**config.mk**
```make
export PLATFORM = asap7
export DESIGN_NAME = ahb_lite_master_flat
export DESIGN_NICKNAME = d
export VERILOG_FILES = /design/src/rtl/ahb_lite_pkg.sv /design/src/rtl/ahb_lite_master_if.sv /design/src/rtl/ahb_lite_master.sv /design/src/flat_wrapper.sv
export SDC_FILE = /design/constraint.sdc
export NUM_CORES = 1
export LEC_CHECK = 0
export CORE_UTILIZATION = 35
export CORNER = BC
export CTS_CLUSTER_DIAMETER = 20
export DETAILED_ROUTE_END_ITERATION = 10
export DONT_BUFFER_PORTS = 1
export HOLD_SLACK_MARGIN = 2.0
export PLACE_DENSITY = 0.5
export SYNTH_ARGS = -nofsm -noshare
export SYNTH_HDL_FRONTEND = slang
export SYNTH_SLANG_ARGS = --single-unit
```
**constraint.sdc**
```tcl
# times in ps, capacitances in fF
create_clock -name HCLK -period 180 [get_ports HCLK]
set_input_delay 18 -clock HCLK [delete_from_list [all_inputs] [get_ports HCLK]]
set_output_delay 18 -clock HCLK [all_outputs]
set_load 0.5 [all_outputs]
```
**src/rtl/ahb_lite_pkg.sv**
```systemverilog
// rtl/ahb_lite_pkg.sv - shared AHB-Lite encodings, record types and master FSM states
package ahb_lite_pkg;

   localparam logic [1:0] HTRANS_IDLE   = 2'b00;
   localparam logic [1:0] HTRANS_BUSY   = 2'b01;
   localparam logic [1:0] HTRANS_NONSEQ = 2'b10;
   localparam logic [1:0] HTRANS_SEQ    = 2'b11;

   localparam logic [2:0] HSIZE_BYTE = 3'b000;
   localparam logic [2:0] HSIZE_HALF = 3'b001;
   localparam logic [2:0] HSIZE_WORD = 3'b010;

   localparam logic [2:0] HBURST_SINGLE   = 3'b000;
   localparam logic [3:0] HPROT_DATA_PRIV = 4'b0011;

   localparam int AHB_AWIDTH = 32;

   typedef struct packed {
      logic                  write;
      logic [AHB_AWIDTH-1:0] addr;
      logic [2:0]            size;
      logic [31:0]           wdata;
   } ahb_cmd_t;

   typedef struct packed {
      logic [31:0] rdata;
      logic        error;
      logic        aborted;
   } ahb_rsp_t;

   typedef enum logic {
      ST_RUN  = 1'b0,
      ST_ERR1 = 1'b1
   } mst_state_t;

endpackage

```
**src/rtl/ahb_lite_master_if.sv**
```systemverilog
// rtl/ahb_lite_master_if.sv - AHB-Lite bus signal bundle with master and slave views
interface ahb_lite_master_if #(
   parameter int AWIDTH = 32
);
   logic [AWIDTH-1:0] HADDR;
   logic [1:0]        HTRANS;
   logic              HWRITE;
   logic [2:0]        HSIZE;
   logic [2:0]        HBURST;
   logic [3:0]        HPROT;
   logic              HMASTLOCK;
   logic [31:0]       HWDATA;
   logic [31:0]       HRDATA;
   logic              HREADY;
   logic              HRESP;

   modport master (
      output HADDR, HTRANS, HWRITE, HSIZE, HBURST, HPROT, HMASTLOCK, HWDATA,
      input  HRDATA, HREADY, HRESP
   );

   modport slave (
      input  HADDR, HTRANS, HWRITE, HSIZE, HBURST, HPROT, HMASTLOCK, HWDATA,
      output HRDATA, HREADY, HRESP
   );
endinterface

```
**src/rtl/ahb_lite_master.sv**
```systemverilog
// rtl/ahb_lite_master.sv - command-port to pipelined AHB-Lite NONSEQ/SINGLE initiator
module ahb_lite_master
   import ahb_lite_pkg::*;
#(
   parameter int         AWIDTH    = 32,
   parameter logic [3:0] HPROT_VAL = HPROT_DATA_PRIV
) (
   input  logic              HCLK,
   input  logic              HRESETN,
   input  logic              CMD_VALID,
   output logic              CMD_READY,
   input  logic              CMD_WRITE,
   input  logic [AWIDTH-1:0] CMD_ADDR,
   input  logic [2:0]        CMD_SIZE,
   input  logic [31:0]       CMD_WDATA,
   output logic              RSP_VALID,
   output logic [31:0]       RSP_RDATA,
   output logic              RSP_ERROR,
   output logic              RSP_ABORTED,
   output logic              BUSY,
   ahb_lite_master_if.master bus
);

   mst_state_t  state;
   logic [31:0] ap_wdata;
   logic        dp_valid;
   logic        dp_write;
   logic        rsp_valid;
   ahb_rsp_t    rsp;
   logic        ap_valid;

   // The address-phase slot lives directly in the registered H* outputs.
   assign ap_valid = (bus.HTRANS == HTRANS_NONSEQ);

   assign CMD_READY   = bus.HREADY && (state == ST_RUN);
   assign BUSY        = ap_valid || dp_valid;
   assign RSP_VALID   = rsp_valid;
   assign RSP_RDATA   = rsp.rdata;
   assign RSP_ERROR   = rsp.error;
   assign RSP_ABORTED = rsp.aborted;

   assign bus.HBURST    = HBURST_SINGLE;
   assign bus.HPROT     = HPROT_VAL;
   assign bus.HMASTLOCK = 1'b0;

   always_ff @(posedge HCLK) begin
      if (!HRESETN) begin
         state      <= ST_RUN;
         bus.HTRANS <= HTRANS_IDLE;
         bus.HADDR  <= '0;
         bus.HWRITE <= 1'b0;
         bus.HSIZE  <= HSIZE_WORD;
         bus.HWDATA <= '0;
         ap_wdata   <= '0;
         dp_valid   <= 1'b0;
         dp_write   <= 1'b0;
         rsp_valid  <= 1'b0;
         rsp        <= '0;
      end else begin
         rsp_valid <= 1'b0;
         rsp       <= '0;
         case (state)
            ST_RUN: begin
               if (dp_valid && bus.HRESP && !bus.HREADY) begin
                  // First ERROR cycle: withdraw the pending address phase and report it.
                  state      <= ST_ERR1;
                  bus.HTRANS <= HTRANS_IDLE;
                  if (ap_valid) begin
                     rsp_valid   <= 1'b1;
                     rsp.error   <= 1'b1;
                     rsp.aborted <= 1'b1;
                  end
               end else if (bus.HREADY) begin
                  // HRESP with HREADY and no first error cycle still counts as an error.
                  if (dp_valid) begin
                     rsp_valid <= 1'b1;
                     rsp.error <= bus.HRESP;
                     rsp.rdata <= (dp_write || bus.HRESP) ? 32'h0 : bus.HRDATA;
                  end
                  dp_valid   <= ap_valid;
                  dp_write   <= bus.HWRITE;
                  bus.HWDATA <= ap_wdata;
                  if (CMD_VALID) begin
                     bus.HTRANS <= HTRANS_NONSEQ;
                     bus.HADDR  <= CMD_ADDR;
                     bus.HWRITE <= CMD_WRITE;
                     bus.HSIZE  <= CMD_SIZE;
                     ap_wdata   <= CMD_WDATA;
                  end else begin
                     bus.HTRANS <= HTRANS_IDLE;
                  end
               end
            end
            ST_ERR1: begin
               if (bus.HREADY) begin
                  rsp_valid <= 1'b1;
                  rsp.error <= 1'b1;
                  dp_valid  <= 1'b0;
                  state     <= ST_RUN;
               end
            end
            default: state <= ST_RUN;
         endcase
      end
   end

endmodule

```
**src/flat_wrapper.sv**
```systemverilog
// flat-port wrapper written by rule: the top's interface ports become plain ports
module ahb_lite_master_flat import ahb_lite_pkg::*;
#(
   parameter int         AWIDTH    = 32,
   parameter logic [3:0] HPROT_VAL = HPROT_DATA_PRIV
)
  (HCLK, HRESETN, CMD_VALID, CMD_READY, CMD_WRITE, CMD_ADDR, CMD_SIZE, CMD_WDATA, RSP_VALID, RSP_RDATA, RSP_ERROR, RSP_ABORTED, BUSY, bus_HADDR, bus_HTRANS, bus_HWRITE, bus_HSIZE, bus_HBURST, bus_HPROT, bus_HMASTLOCK, bus_HWDATA, bus_HRDATA, bus_HREADY, bus_HRESP);
  ahb_lite_master_if #(.AWIDTH(AWIDTH)) bus_i ();
  input  logic HCLK;
  input  logic HRESETN;
  input  logic CMD_VALID;
  output logic CMD_READY;
  input  logic CMD_WRITE;
  input  logic [AWIDTH-1:0] CMD_ADDR;
  input  logic [2:0] CMD_SIZE;
  input  logic [31:0] CMD_WDATA;
  output logic RSP_VALID;
  output logic [31:0] RSP_RDATA;
  output logic RSP_ERROR;
  output logic RSP_ABORTED;
  output logic BUSY;
  output wire logic [$bits(bus_i.HADDR)-1:0] bus_HADDR;
  output wire logic [$bits(bus_i.HTRANS)-1:0] bus_HTRANS;
  output wire logic [$bits(bus_i.HWRITE)-1:0] bus_HWRITE;
  output wire logic [$bits(bus_i.HSIZE)-1:0] bus_HSIZE;
  output wire logic [$bits(bus_i.HBURST)-1:0] bus_HBURST;
  output wire logic [$bits(bus_i.HPROT)-1:0] bus_HPROT;
  output wire logic [$bits(bus_i.HMASTLOCK)-1:0] bus_HMASTLOCK;
  output wire logic [$bits(bus_i.HWDATA)-1:0] bus_HWDATA;
  input wire logic [$bits(bus_i.HRDATA)-1:0] bus_HRDATA;
  input wire logic [$bits(bus_i.HREADY)-1:0] bus_HREADY;
  input wire logic [$bits(bus_i.HRESP)-1:0] bus_HRESP;
  assign bus_HADDR = bus_i.HADDR;
  assign bus_HTRANS = bus_i.HTRANS;
  assign bus_HWRITE = bus_i.HWRITE;
  assign bus_HSIZE = bus_i.HSIZE;
  assign bus_HBURST = bus_i.HBURST;
  assign bus_HPROT = bus_i.HPROT;
  assign bus_HMASTLOCK = bus_i.HMASTLOCK;
  assign bus_HWDATA = bus_i.HWDATA;
  assign bus_i.HRDATA = bus_HRDATA;
  assign bus_i.HREADY = bus_HREADY;
  assign bus_i.HRESP = bus_HRESP;
  ahb_lite_master #(.AWIDTH(AWIDTH), .HPROT_VAL(HPROT_VAL)) u_core (.HCLK(HCLK), .HRESETN(HRESETN), .CMD_VALID(CMD_VALID), .CMD_READY(CMD_READY), .CMD_WRITE(CMD_WRITE), .CMD_ADDR(CMD_ADDR), .CMD_SIZE(CMD_SIZE), .CMD_WDATA(CMD_WDATA), .RSP_VALID(RSP_VALID), .RSP_RDATA(RSP_RDATA), .RSP_ERROR(RSP_ERROR), .RSP_ABORTED(RSP_ABORTED), .BUSY(BUSY), .bus(bus_i));
endmodule
```
==> results by group, run 1 <==
CTS
  • CTS Buffer Depth: 2
  • CTS clock-pin slew for the worst setup and hold paths: 13 ps
  • CTS tree: built
  • H-tree Lvls: 4
  • Num Clock Sinks: ~140
  • Clk root buf: BUFx4
  • Clock Latency Late Sink: between 60 and 70 ps
  • CTS Buf Count: 17

Worst setup path
  • Slowest cell on the critical path: DFFHQNx1
  • WP buf/inv: 3
  • Delay-heaviest family, CP: simple AND/OR/NAND/NOR gates
  • Critical path endpoint category: flip-flop
  • Crit Path Class: reg2reg
  • Worst setup path startpoint: u_core.state
  • CP arrival: 228 ps
  • Peak per-stage delay on the critical path: between 40 and 50 ps
  • Worst R2R Start: u_core.state
  • Worst-path cell chain: BUFx4f, AND3x1, BUFx6f, AND3x1, BUFx2, OR2x2
  • Critical path launch point type: flip-flop
  • CP max FO: 24
  • Worst EP required: 233 ps
  • Most used cell, CP: AND3x1

Finish
  • Nets: around 950
  • Area Growth Syn to Fin: 36.8%
  • Non-Filler Instances: 962
  • Share of layout cells above drive strength 1: roughly three fifths
  • Ant diodes: 0

Synthesis
  • Area leader, netlist: DFFHQNx1
  • Compound-gate portion of the synthesized area: 16.4%
  • Mapped Cells: 556
  • Netlist cell types: 23
  • Syn_area_per_cell: 0.138 um^2
  • Mapped cell area: 76.5 um^2
  • Post-synthesis xor/xnor area fraction: 0%
  • Sequential share of the synthesized area: 53.0%
  • Flops & latches, synth: 139
  • Synth top area share: 53.0%
  • Largest family of logic cells by synthesized area: simple AND/OR/NAND/NOR gates
  • Post-synthesis adder-cell area fraction: 0%
  • Yosys warning total: 1
  • Simple-Gate Fraction of Synth Area: 18.2%
  • Synth area leaders: DFFHQNx1, OA211x2, NAND2x1, INVx1, OR2x2

Die
  • I/O pins: 220
  • DIE WIDTH: roughly 17 um
  • Die area: 282 um^2
  • Die height: 16.8 um
  • Number of cell rows: 54
  • CORE AREA: between 200 and 250 um^2
  • Initial Utilization: 35.6%

STA
  • Crit share post-route: 97.5%
  • Final hold vios: 28
  • Setup total negative slack: 0 ps
  • Unrepaired setup endpoints after global routing: yes
  • Rel. slew slack: 11.0%
  • Minimum clock period: 175 ps
  • Clock Skew: between 3 and 4 ps
  • Worst slew pin tran: 285 ps
  • Worst setup margin: 4.58 ps
  • Endpoints failing setup: 0
  • Max-slew violation count: 0
  • Fmax: between 5 and 6 GHz
  • Final Hold Slack: -8.00 ps

GRT
  • Grt ovf: 0
  • Gr usage total: 6.80%
  • Vias in the first global route: 4,917
  • First-pass GRT wire length: 2430 um
  • Largest net degree at the start of global routing: approximately 110

Power
  • Leak: 67.5 nW
  • Worst vdd ir: 9090 uV
  • Power Density: 27,700 mW/mm^2
  • Pwr Total: 2.90 mW

Routing
  • Drt first-iter violations: 128
  • DR WL/cell: 1.79 um
  • Via/cell ratio: 5.90
  • Post-DRT Antenna Nets: 0
  • Routed vias: 5,677
  • Drt pass-1 iters: 4
  • DRT Wirelength: 1730 um
  • DRC violations left: 0

Place
  • Placed insts: 634
  • Hpwl dp: 1070 um
  • Pre-CTS setup slack: 12.1 ps
  • PortBufs: 0
  • GP Congestion: 0.543

Hold path
  • Hold_sp: bus_HRDATA[26]
  • HP Class: in2reg

Run status
  • Status: complete, but fails checks
  • Failing checks: negative hold slack

Job
  • Max cap viols: 0
==> cell usage in the layout, fill, tap and decap left out <==
cell type,count
INVx1,112
BUFx2,296
AND5x1,1
OA211x2,103
NAND2x1,62
BUFx24,1
AND3x1,5
INVx5,3
TIEHIx1,2
INVx6,1
OR2x2,40
AO21x1,1
AND5x2,1
BUFx10,16
BUFx4f,3
CKINVDCx5p33,2
OAI21x1,2
TIELOx1,7
OA31x2,1
AND2x2,24
BUFx12f,1
DFFHQNx1,139
NAND2x2,1
BUFx6f,5
BUFx4,2
NOR2x1,2
NAND3x2,1
INVx3,4
AND2x4,10
BUFx3,3
BUFx12,3
==> per-stage QoR <==
stage	cell area (um^2)	utilization (%)	hold slack, ps
6_report	105	48.7	-8.00
5_1_grt	105	48.7	-11.8
4_1_cts	92.5	43.0	-33.4
3_5_place_dp	76.8	35.7	20.2
3_3_place_gp	76.8	35.7	20.2
2_1_floorplan	76.8	-	19.9
==> worst min-delay path, stage by stage <==
cell and delay (ps):
BUFx2 10, BUFx2 12, BUFx2 12, AND2x2 13
==> power breakdown <==
part	switching [mW]	internal [mW]	leakage [nW]	total, mW
Sequential	0.0289	1.24	22.6	1.27
Combinational	0.143	0.214	39.8	0.357
Clock	0.514	0.758	5.11	1.27
Total	0.686	2.21	67.5	2.90
==> sequential cells by signal, indices dropped and copies added (netlist names) <==
register	cells
u_core.RSP_ABORTED	1
u_core.RSP_ERROR	1
u_core.RSP_RDATA	32
u_core.RSP_VALID	1
u_core.ap_wdata	32
u_core.bus.HADDR	32
u_core.bus.HSIZE	3
u_core.bus.HTRANS	1
u_core.bus.HWDATA	32
u_core.bus.HWRITE	1
u_core.dp_valid	1
u_core.dp_write	1
u_core.state	1
==> metal layers <==
layer	wire [um]	vias up	GRT usage [%]	part of all wire (%)
M7	0	-	0	0
M6	0	0	0	0
M5	130	0	3.05	7.5
M4	179	149	3.77	10
M3	818	386	13.3	47
M2	596	2841	13.3	35
M1	-	2301	-	-
==> layout make-up <==
class / count / area [um^2]
Clock buffer: 22 / 4.62
Clock inverter: 9 / 1.28
Fill cell: 996 / 110
Inverter: 113 / 4.97
Multi-Input combinational cell: 254 / 26.5
Sequential cell: 139 / 40.5
Tap cell: 108 / 3.15
Tie cell: 9 / 0.394
Timing Repair Buffer: 308 / 23.2
==> logic make-up (layout without fill, tap and decap cells) <==
family,count (synthesis),after routing
other,2,9
DFF,139,139
buffers and inverters,161,452
AOI/OAI and AO/OA,107,107
and+or+nand+nor,147,147
==> final timing paths <==
kind	to	slack, ps	cells past startpoint
hold / removal	u_core.RSP_RDATA[26]	-8	4
setup / recovery	u_core.ap_wdata[27]	5	6
setup reg to reg	u_core.ap_wdata[27]	5	6
hold reg to reg	u_core.bus.HSIZE[1]	50	2
==> cell usage after synthesis <==
master and number:
DFFHQNx1 139, INVx1 112, OA211x2 103, NAND2x1 62
OR2x2 40, BUFx2 32, AND2x2 24, BUFx6f 11
AND2x4 10, AND3x1 5, BUFx3 4, NOR2x1 2
OAI21x1 2, AND5x1 1, AND5x2 1, AO21x1 1
BUFx4f 1, INVx3 1, NAND2x2 1, NAND3x2 1
OA31x2 1, TIEHIx1 1, TIELOx1 1
==> repair_timing <==
action / 4_1_cts / 5_1_grt
setup endpoints to repair: 1 / 6
setup buffers: 0 / 0
hold buffers: 134 / 162
resized for setup: 2 / 3
pin swaps: 0 / 1
gates cloned: 0 / 1
endpoints found under the hold margin: 139 / 92
(Power assumes the default switching activity.)
==> run 2, diff against run 1 <==
--- a/config.mk
+++ b/config.mk
@@ -5,13 +5,13 @@
 export SDC_FILE = /design/constraint.sdc
 export NUM_CORES = 1
 export LEC_CHECK = 0
-export CORE_UTILIZATION = 35
+export CORE_UTILIZATION = 62
 export CORNER = BC
 export CTS_CLUSTER_DIAMETER = 20
 export DETAILED_ROUTE_END_ITERATION = 10
 export DONT_BUFFER_PORTS = 1
 export HOLD_SLACK_MARGIN = 2.0
-export PLACE_DENSITY = 0.5
+export PLACE_DENSITY = 0.79
 export SYNTH_ARGS = -nofsm -noshare
 export SYNTH_HDL_FRONTEND = slang
 export SYNTH_SLANG_ARGS = --single-unit
==> run 2 against run 1 <==
- the flow still finishes with violations (negative hold slack)
- combinational power down 2%
- global-route usage up 3.9 points
- sequential share of layout area is 0.78 points higher
- die area down 39%
- via count rose by 5.2%
- critical endpoint is now u_core.ap_wdata[23]
==> results by group, run 2 (synthesized netlist as in run 1, its figures left out) <==
GRT
  • Largest net degree at the start of global routing: 109
  • Gr usage total: 10.6%
  • Vias in the first global route: 4,967
  • Grt ovf: 0
  • First-pass GRT wire length: 2300 um

Place
  • Pre-CTS setup slack: around 14 ps
  • PortBufs: 0
  • GP Congestion: 0.544
  • Hpwl dp: 994 um

Die
  • I/O pins: 220
  • CORE AREA: 120 um^2
  • Die area: 172 um^2
  • DIE WIDTH: 13.1 um
  • Die height: 13.1 um
  • Number of cell rows: 40
  • Initial Utilization: 64.0%

Finish
  • Share of layout cells above drive strength 1: about three fifths
  • Most frequent cells in the layout: BUFx2, DFFHQNx1, INVx1
  • Seq. cell area: ~41 um^2
  • Commonest non-fill, non-tap cell in the layout: BUFx2
  • Area Growth Syn to Fin: 34.1%
  • Multi-input gate area: 26.5 um^2
  • Fill cells: 402
  • Ant diodes: 0
  • Fin util: 85.8%
  • Nets: 936

Routing
  • Post-DRT Antenna Nets: 0
  • DRT Wirelength: 2000 um
  • Drt first-iter violations: roughly 170
  • Routed vias: 5,971
  • Drt pass-1 iters: 4
  • DRC violations left: 0
  • DR WL/cell: between 2 and 2.5 um
  • Via/cell ratio: roughly 6.5

STA
  • Worst setup margin: 4.33 ps
  • Minimum clock period: around 180 ps
  • Worst slew pin tran: ~270 ps
  • Fmax: between 5 and 6 GHz
  • Clock Skew: 3.32 ps
  • Final Hold Slack: -16.7 ps
  • Final hold vios: 19
  • Rel. slew slack: approximately 14%
  • Crit share post-route: 97.6%
  • Endpoints failing setup: 0
  • Max-slew violation count: 0

Worst setup path
  • WP buf/inv: 3
  • Worst EP required: around 230 ps
  • Worst setup path startpoint: u_core.state
  • Delay-heaviest family, CP: buffers and inverters
  • CP arrival: 231 ps
  • Worst-path cell chain: BUFx4f, NAND3x2, BUFx3, NAND2x1, OA211x2, BUFx2
  • Crit Path Class: reg2reg
  • Worst R2R Start: u_core.state
  • CP max FO: 22
  • Peak per-stage delay on the critical path: around 45 ps
  • Critical path endpoint category: flip-flop
  • Critical path launch point type: flip-flop
  • Slowest cell on the critical path: DFFHQNx1

Power
  • Int Pwr: roughly 2.2 mW
  • Sw frac: 22.7%
  • Power Density: between 20,000 and 30,000 mW/mm^2
  • Clock share of power: 43.9%
  • Leak: 67.2 nW
  • Worst vdd ir: 22,900 uV
  • Switching power: 0.656 mW
  • Sequential share of power: 44.0%
  • Logic pwr share: 12.1%

CTS
  • CTS clock-pin slew for the worst setup and hold paths: 11 ps
  • CTS tree: built
  • Clock Latency Late Sink: 61 ps
  • H-tree Lvls: 4
  • Num Clock Sinks: 139
  • Clk root buf: BUFx4
  • CTS Buf Count: 17
  • CTS Buffer Depth: 2

Job
  • Max cap viols: 0

Hold path
  • Hold_sp: CMD_ADDR[8]
  • HP Class: in2reg

Run status
  • Failing checks: negative hold slack
  • Status: complete, but fails checks
run 2: changes by cell type in the layout (fill, tap and decap cells not counted), sizes merged:
cell     delta
BUF         -9
CKINVDC     -2
INV         +1
run 2: final cells by class:
type,count,share of cell area [%]
clock buffers,24,4.85
clock inverters,8,0.569
inverters,113,4.85
multi-input cells,254,25.8
flip-flops and latches,139,39.5
well taps,80,2.27
tie cells,9,0.384
repair buffers,297,21.7
run 2: path summary, 6_finish.rpt:
path / to / slack (ps) / cells past startpoint
worst max-delay path: u_core.ap_wdata[23] / 4 / 6
worst min-delay path: u_core.bus.HADDR[8] / -17 / 2
worst max register to register: u_core.ap_wdata[23] / 4 / 6
worst min register to register: u_core.bus.HSIZE[1] / 49 / 2
run 2: through the flow:
step	hold WS [ps]	instance area [um^2]	instances	TNS [ps]	total power, mW
after CTS	-31.9	91.0	767	0	2.81
after floorplan	19.9	76.8	563	0	1.51
after global routing	-19.7	103	924	-0.247	2.95
after detailed placement	20.2	75.9	606	0	1.50
after global placement	20.2	75.9	606	0	1.50
final	-16.7	103	924	0	2.89
run 2: what timing repair did:
item | in CTS | in global routing
gates cloned | 0 | 1
endpoints found under the hold margin | 139 | 82
pin swaps | 0 | 1
resized for setup | 2 | 2
setup endpoints to repair | 1 | 13
hold buffers | 129 | 155
setup buffers | 0 | 1
run 2: worst register-to-register path: stages (launching register included):
cell and delay (ps):
DFFHQNx1 45, BUFx4f 24, NAND3x2 16, BUFx3 32, NAND2x1 11, OA211x2 27, BUFx2 16
run 2: power groups by stage:
stage	Clock, mW	Combinational (mW)	Sequential, mW
2_1_floorplan	0	0.207	1.30
3_3_place_gp	0	0.195	1.31
3_5_place_dp	0	0.198	1.31
4_1_cts	1.27	0.272	1.27
5_1_grt	1.31	0.364	1.28
6_report	1.27	0.351	1.27
run 2: routing by layer:
layer	wire (um)	part of all wire [%]	global-route usage [%]	vias up
M7	0	0	0	-
M6	0	0	0	0
M5	161	8.0	5.63	0
M4	240	12	5.73	154
M3	1020	51	21.3	489
M2	573	29	20.0	3049
M1	-	-	-	2279
==> run 3, diff against run 2 <==
==> constraint.sdc (replaced) <==
# times in ps, capacitances in fF
create_clock -name HCLK -period 180 [get_ports HCLK]
set_input_delay 18 -clock HCLK [delete_from_list [all_inputs] [get_ports HCLK]]
set_output_delay 18 -clock HCLK [all_outputs]
set_load 1 [all_outputs]
==> run 3 against run 2 <==
- the flow still finishes with violations (negative hold slack)
- clock power is essentially flat
- wire length is essentially flat
- die area is the same
- sequential share of layout area is the same
- critical path type unchanged
==> results by group, run 3 (synthesized netlist as in run 1, its figures left out) <==
STA
  • Endpoints failing setup: 0
  • Rel. slew slack: 13.4%
  • Fmax: 5.70 GHz
  • Final Hold Slack: -16.6 ps
  • Max-slew violation count: 0
  • Final hold vios: 19
  • Clock Skew: 3.31 ps
  • Minimum clock period: 176 ps
  • Worst slew pin tran: between 200 and 300 ps
  • Crit share post-route: 97.5%
  • Worst setup margin: ~4.5 ps

Power
  • Switching power: roughly 0.66 mW
  • Power Density: 28,300 mW/mm^2
  • Worst vdd ir: around 23,000 uV
  • Int Pwr: about 2.2 mW
  • Sequential share of power: a little over two fifths
  • Logic pwr share: 12.4%
  • Leak: 67.2 nW
  • Sw frac: 22.8%
  • Clock share of power: a little over two fifths

Worst setup path
  • CP arrival: 226 ps
  • Worst EP required: 230 ps
  • WP buf/inv: 3
  • CP endpoint: u_core.bus.HADDR[10]
  • Worst-path cell chain: BUFx4f, NAND3x2, BUFx3, OR2x2, BUFx2, OA211x2
  • Slowest cell on the critical path: DFFHQNx1
  • Worst setup path startpoint: u_core.state
  • CP max FO: 20
  • Peak per-stage delay on the critical path: ~45 ps
  • Worst R2R Setup Slack: ~4.5 ps
  • R2R depth: 6
  • Worst R2R Start: u_core.state
  • Delay-heaviest family, CP: buffers and inverters
  • Instance count on the critical path: 6
  • Critical path launch point type: flip-flop
  • Crit Path Class: reg2reg
  • R2R Path End: u_core.bus.HADDR[10]
  • Critical path endpoint category: flip-flop

Finish
  • Commonest non-fill, non-tap cell in the layout: BUFx2
  • Ant diodes: 0
  • Area Growth Syn to Fin: 34.1%
  • Fin util: 85.8%
  • Most frequent cells in the layout: BUFx2, DFFHQNx1, INVx1
  • Nets: 936
  • Fill cells: 403
  • Non-Filler Instances: between 900 and 1,000
  • Multi-input gate area: around 26 um^2
  • Share of layout cells above drive strength 1: between 60 and 70%
  • Seq. cell area: 40.5 um^2
  • Fin area: about 100 um^2

CTS
  • CTS Buf Count: 17
  • CTS clock-pin slew for the worst setup and hold paths: 11 ps
  • Clock Latency Late Sink: 61 ps
  • Num Clock Sinks: 139
  • CTS tree: built
  • H-tree Lvls: 4
  • CTS Buffer Depth: 2
  • Clk root buf: BUFx4

GRT
  • Vias in the first global route: approximately 5,000
  • Gr usage total: 10.6%
  • First-pass GRT wire length: 2300 um
  • Largest net degree at the start of global routing: 109
  • Grt ovf: 0

Routing
  • Drt pass-1 iters: 4
  • Routed vias: between 5,000 and 6,000
  • DR WL/cell: approximately 2.2 um
  • Post-DRT Antenna Nets: 0
  • DRT Wirelength: 2000 um
  • Drt first-iter violations: around 160
  • DRC violations left: 0
  • Via/cell ratio: 6.45

Place
  • GP Congestion: 0.544
  • Hpwl dp: 994 um
  • Pre-CTS setup slack: 13.8 ps
  • Placed insts: about 610
  • Dpl cell area: 75.9 um^2
  • PortBufs: 0

Die
  • Die height: 13.1 um
  • Number of cell rows: 40
  • Die area: 172 um^2
  • I/O pins: 220
  • DIE WIDTH: 13.1 um
  • CORE AREA: 120 um^2
  • Initial Utilization: 64.0%

Run status
  • Failing checks: negative hold slack
  • Status: complete, but fails checks

Hold path
  • HP Class: in2reg

Job
  • Max cap viols: 0
==> run 3: area by class of cell <==
class / count / share of cell area, %
timing repair buffer: 297 / 21.7
inverter: 113 / 4.85
clock inverter: 8 / 0.569
multi-input combinational: 254 / 25.8
tap: 80 / 2.27
clock buffer: 24 / 4.85
sequential: 139 / 39.5
tie: 9 / 0.384
==> run 3: metal layers <==
metal	vias up	global-route usage (%)	wire length, um
M1	2279	-	-
M2	3021	20.0	572
M3	502	21.3	1020
M4	156	5.73	244
M5	0	5.63	162
M6	0	0	0
M7	-	0	0
==> run 3: worst min-delay path by stage <==
stage	to	cells after the start	start
2_1_floorplan	u_core.RSP_RDATA[16]	1	bus_HRDATA[16]
3_3_place_gp	u_core.RSP_RDATA[30]	1	bus_HRDATA[30]
3_5_place_dp	u_core.RSP_RDATA[16]	1	bus_HRDATA[16]
4_1_cts	u_core.RSP_RDATA[2]	2	bus_HRDATA[2]
5_1_grt	u_core.bus.HADDR[8]	2	CMD_ADDR[8]
6_report	u_core.bus.HADDR[8]	2	CMD_ADDR[8]
==> run 3: per-stage QoR <==
| step | power, mW | TNS, ps | hold slack [ps] |
|---|---|---|---|
| after detailed placement | 1.51 | 0 | 20.2 |
| final | 2.90 | 0 | -16.6 |
| after global placement | 1.51 | 0 | 20.2 |
| after CTS | 2.82 | 0 | -31.9 |
| after global routing | 2.96 | -0.246 | -19.7 |
| after floorplan | 1.52 | 0 | 19.9 |
==> run 3: worst reg2reg max path, delay by kind of cell, from the launching register on <==
kind	cells	stage delay [ps]
buffers and inverters	3	64
DFF	1	45
AOI/OAI and AO/OA	1	19
and+or+nand+nor	2	39
==> run 3: what timing repair did <==
item / CTS / global route
hold endpoints to repair: 139 / 82
hold buffers: 129 / 155
resized for setup: 2 / 2
setup buffers: 0 / 1
pin swaps: 0 / 1
cloned: 0 / 1
endpoints found under the setup margin: 1 / 13
==> run 3: power groups by stage <==
stage | clock [mW] | combinational (mW) | sequential, mW
final | 1.27 | 0.360 | 1.27
after global routing | 1.31 | 0.373 | 1.28
after CTS | 1.27 | 0.281 | 1.27
after detailed placement | 0 | 0.207 | 1.31
after global placement | 0 | 0.204 | 1.31
after floorplan | 0 | 0.216 | 1.30
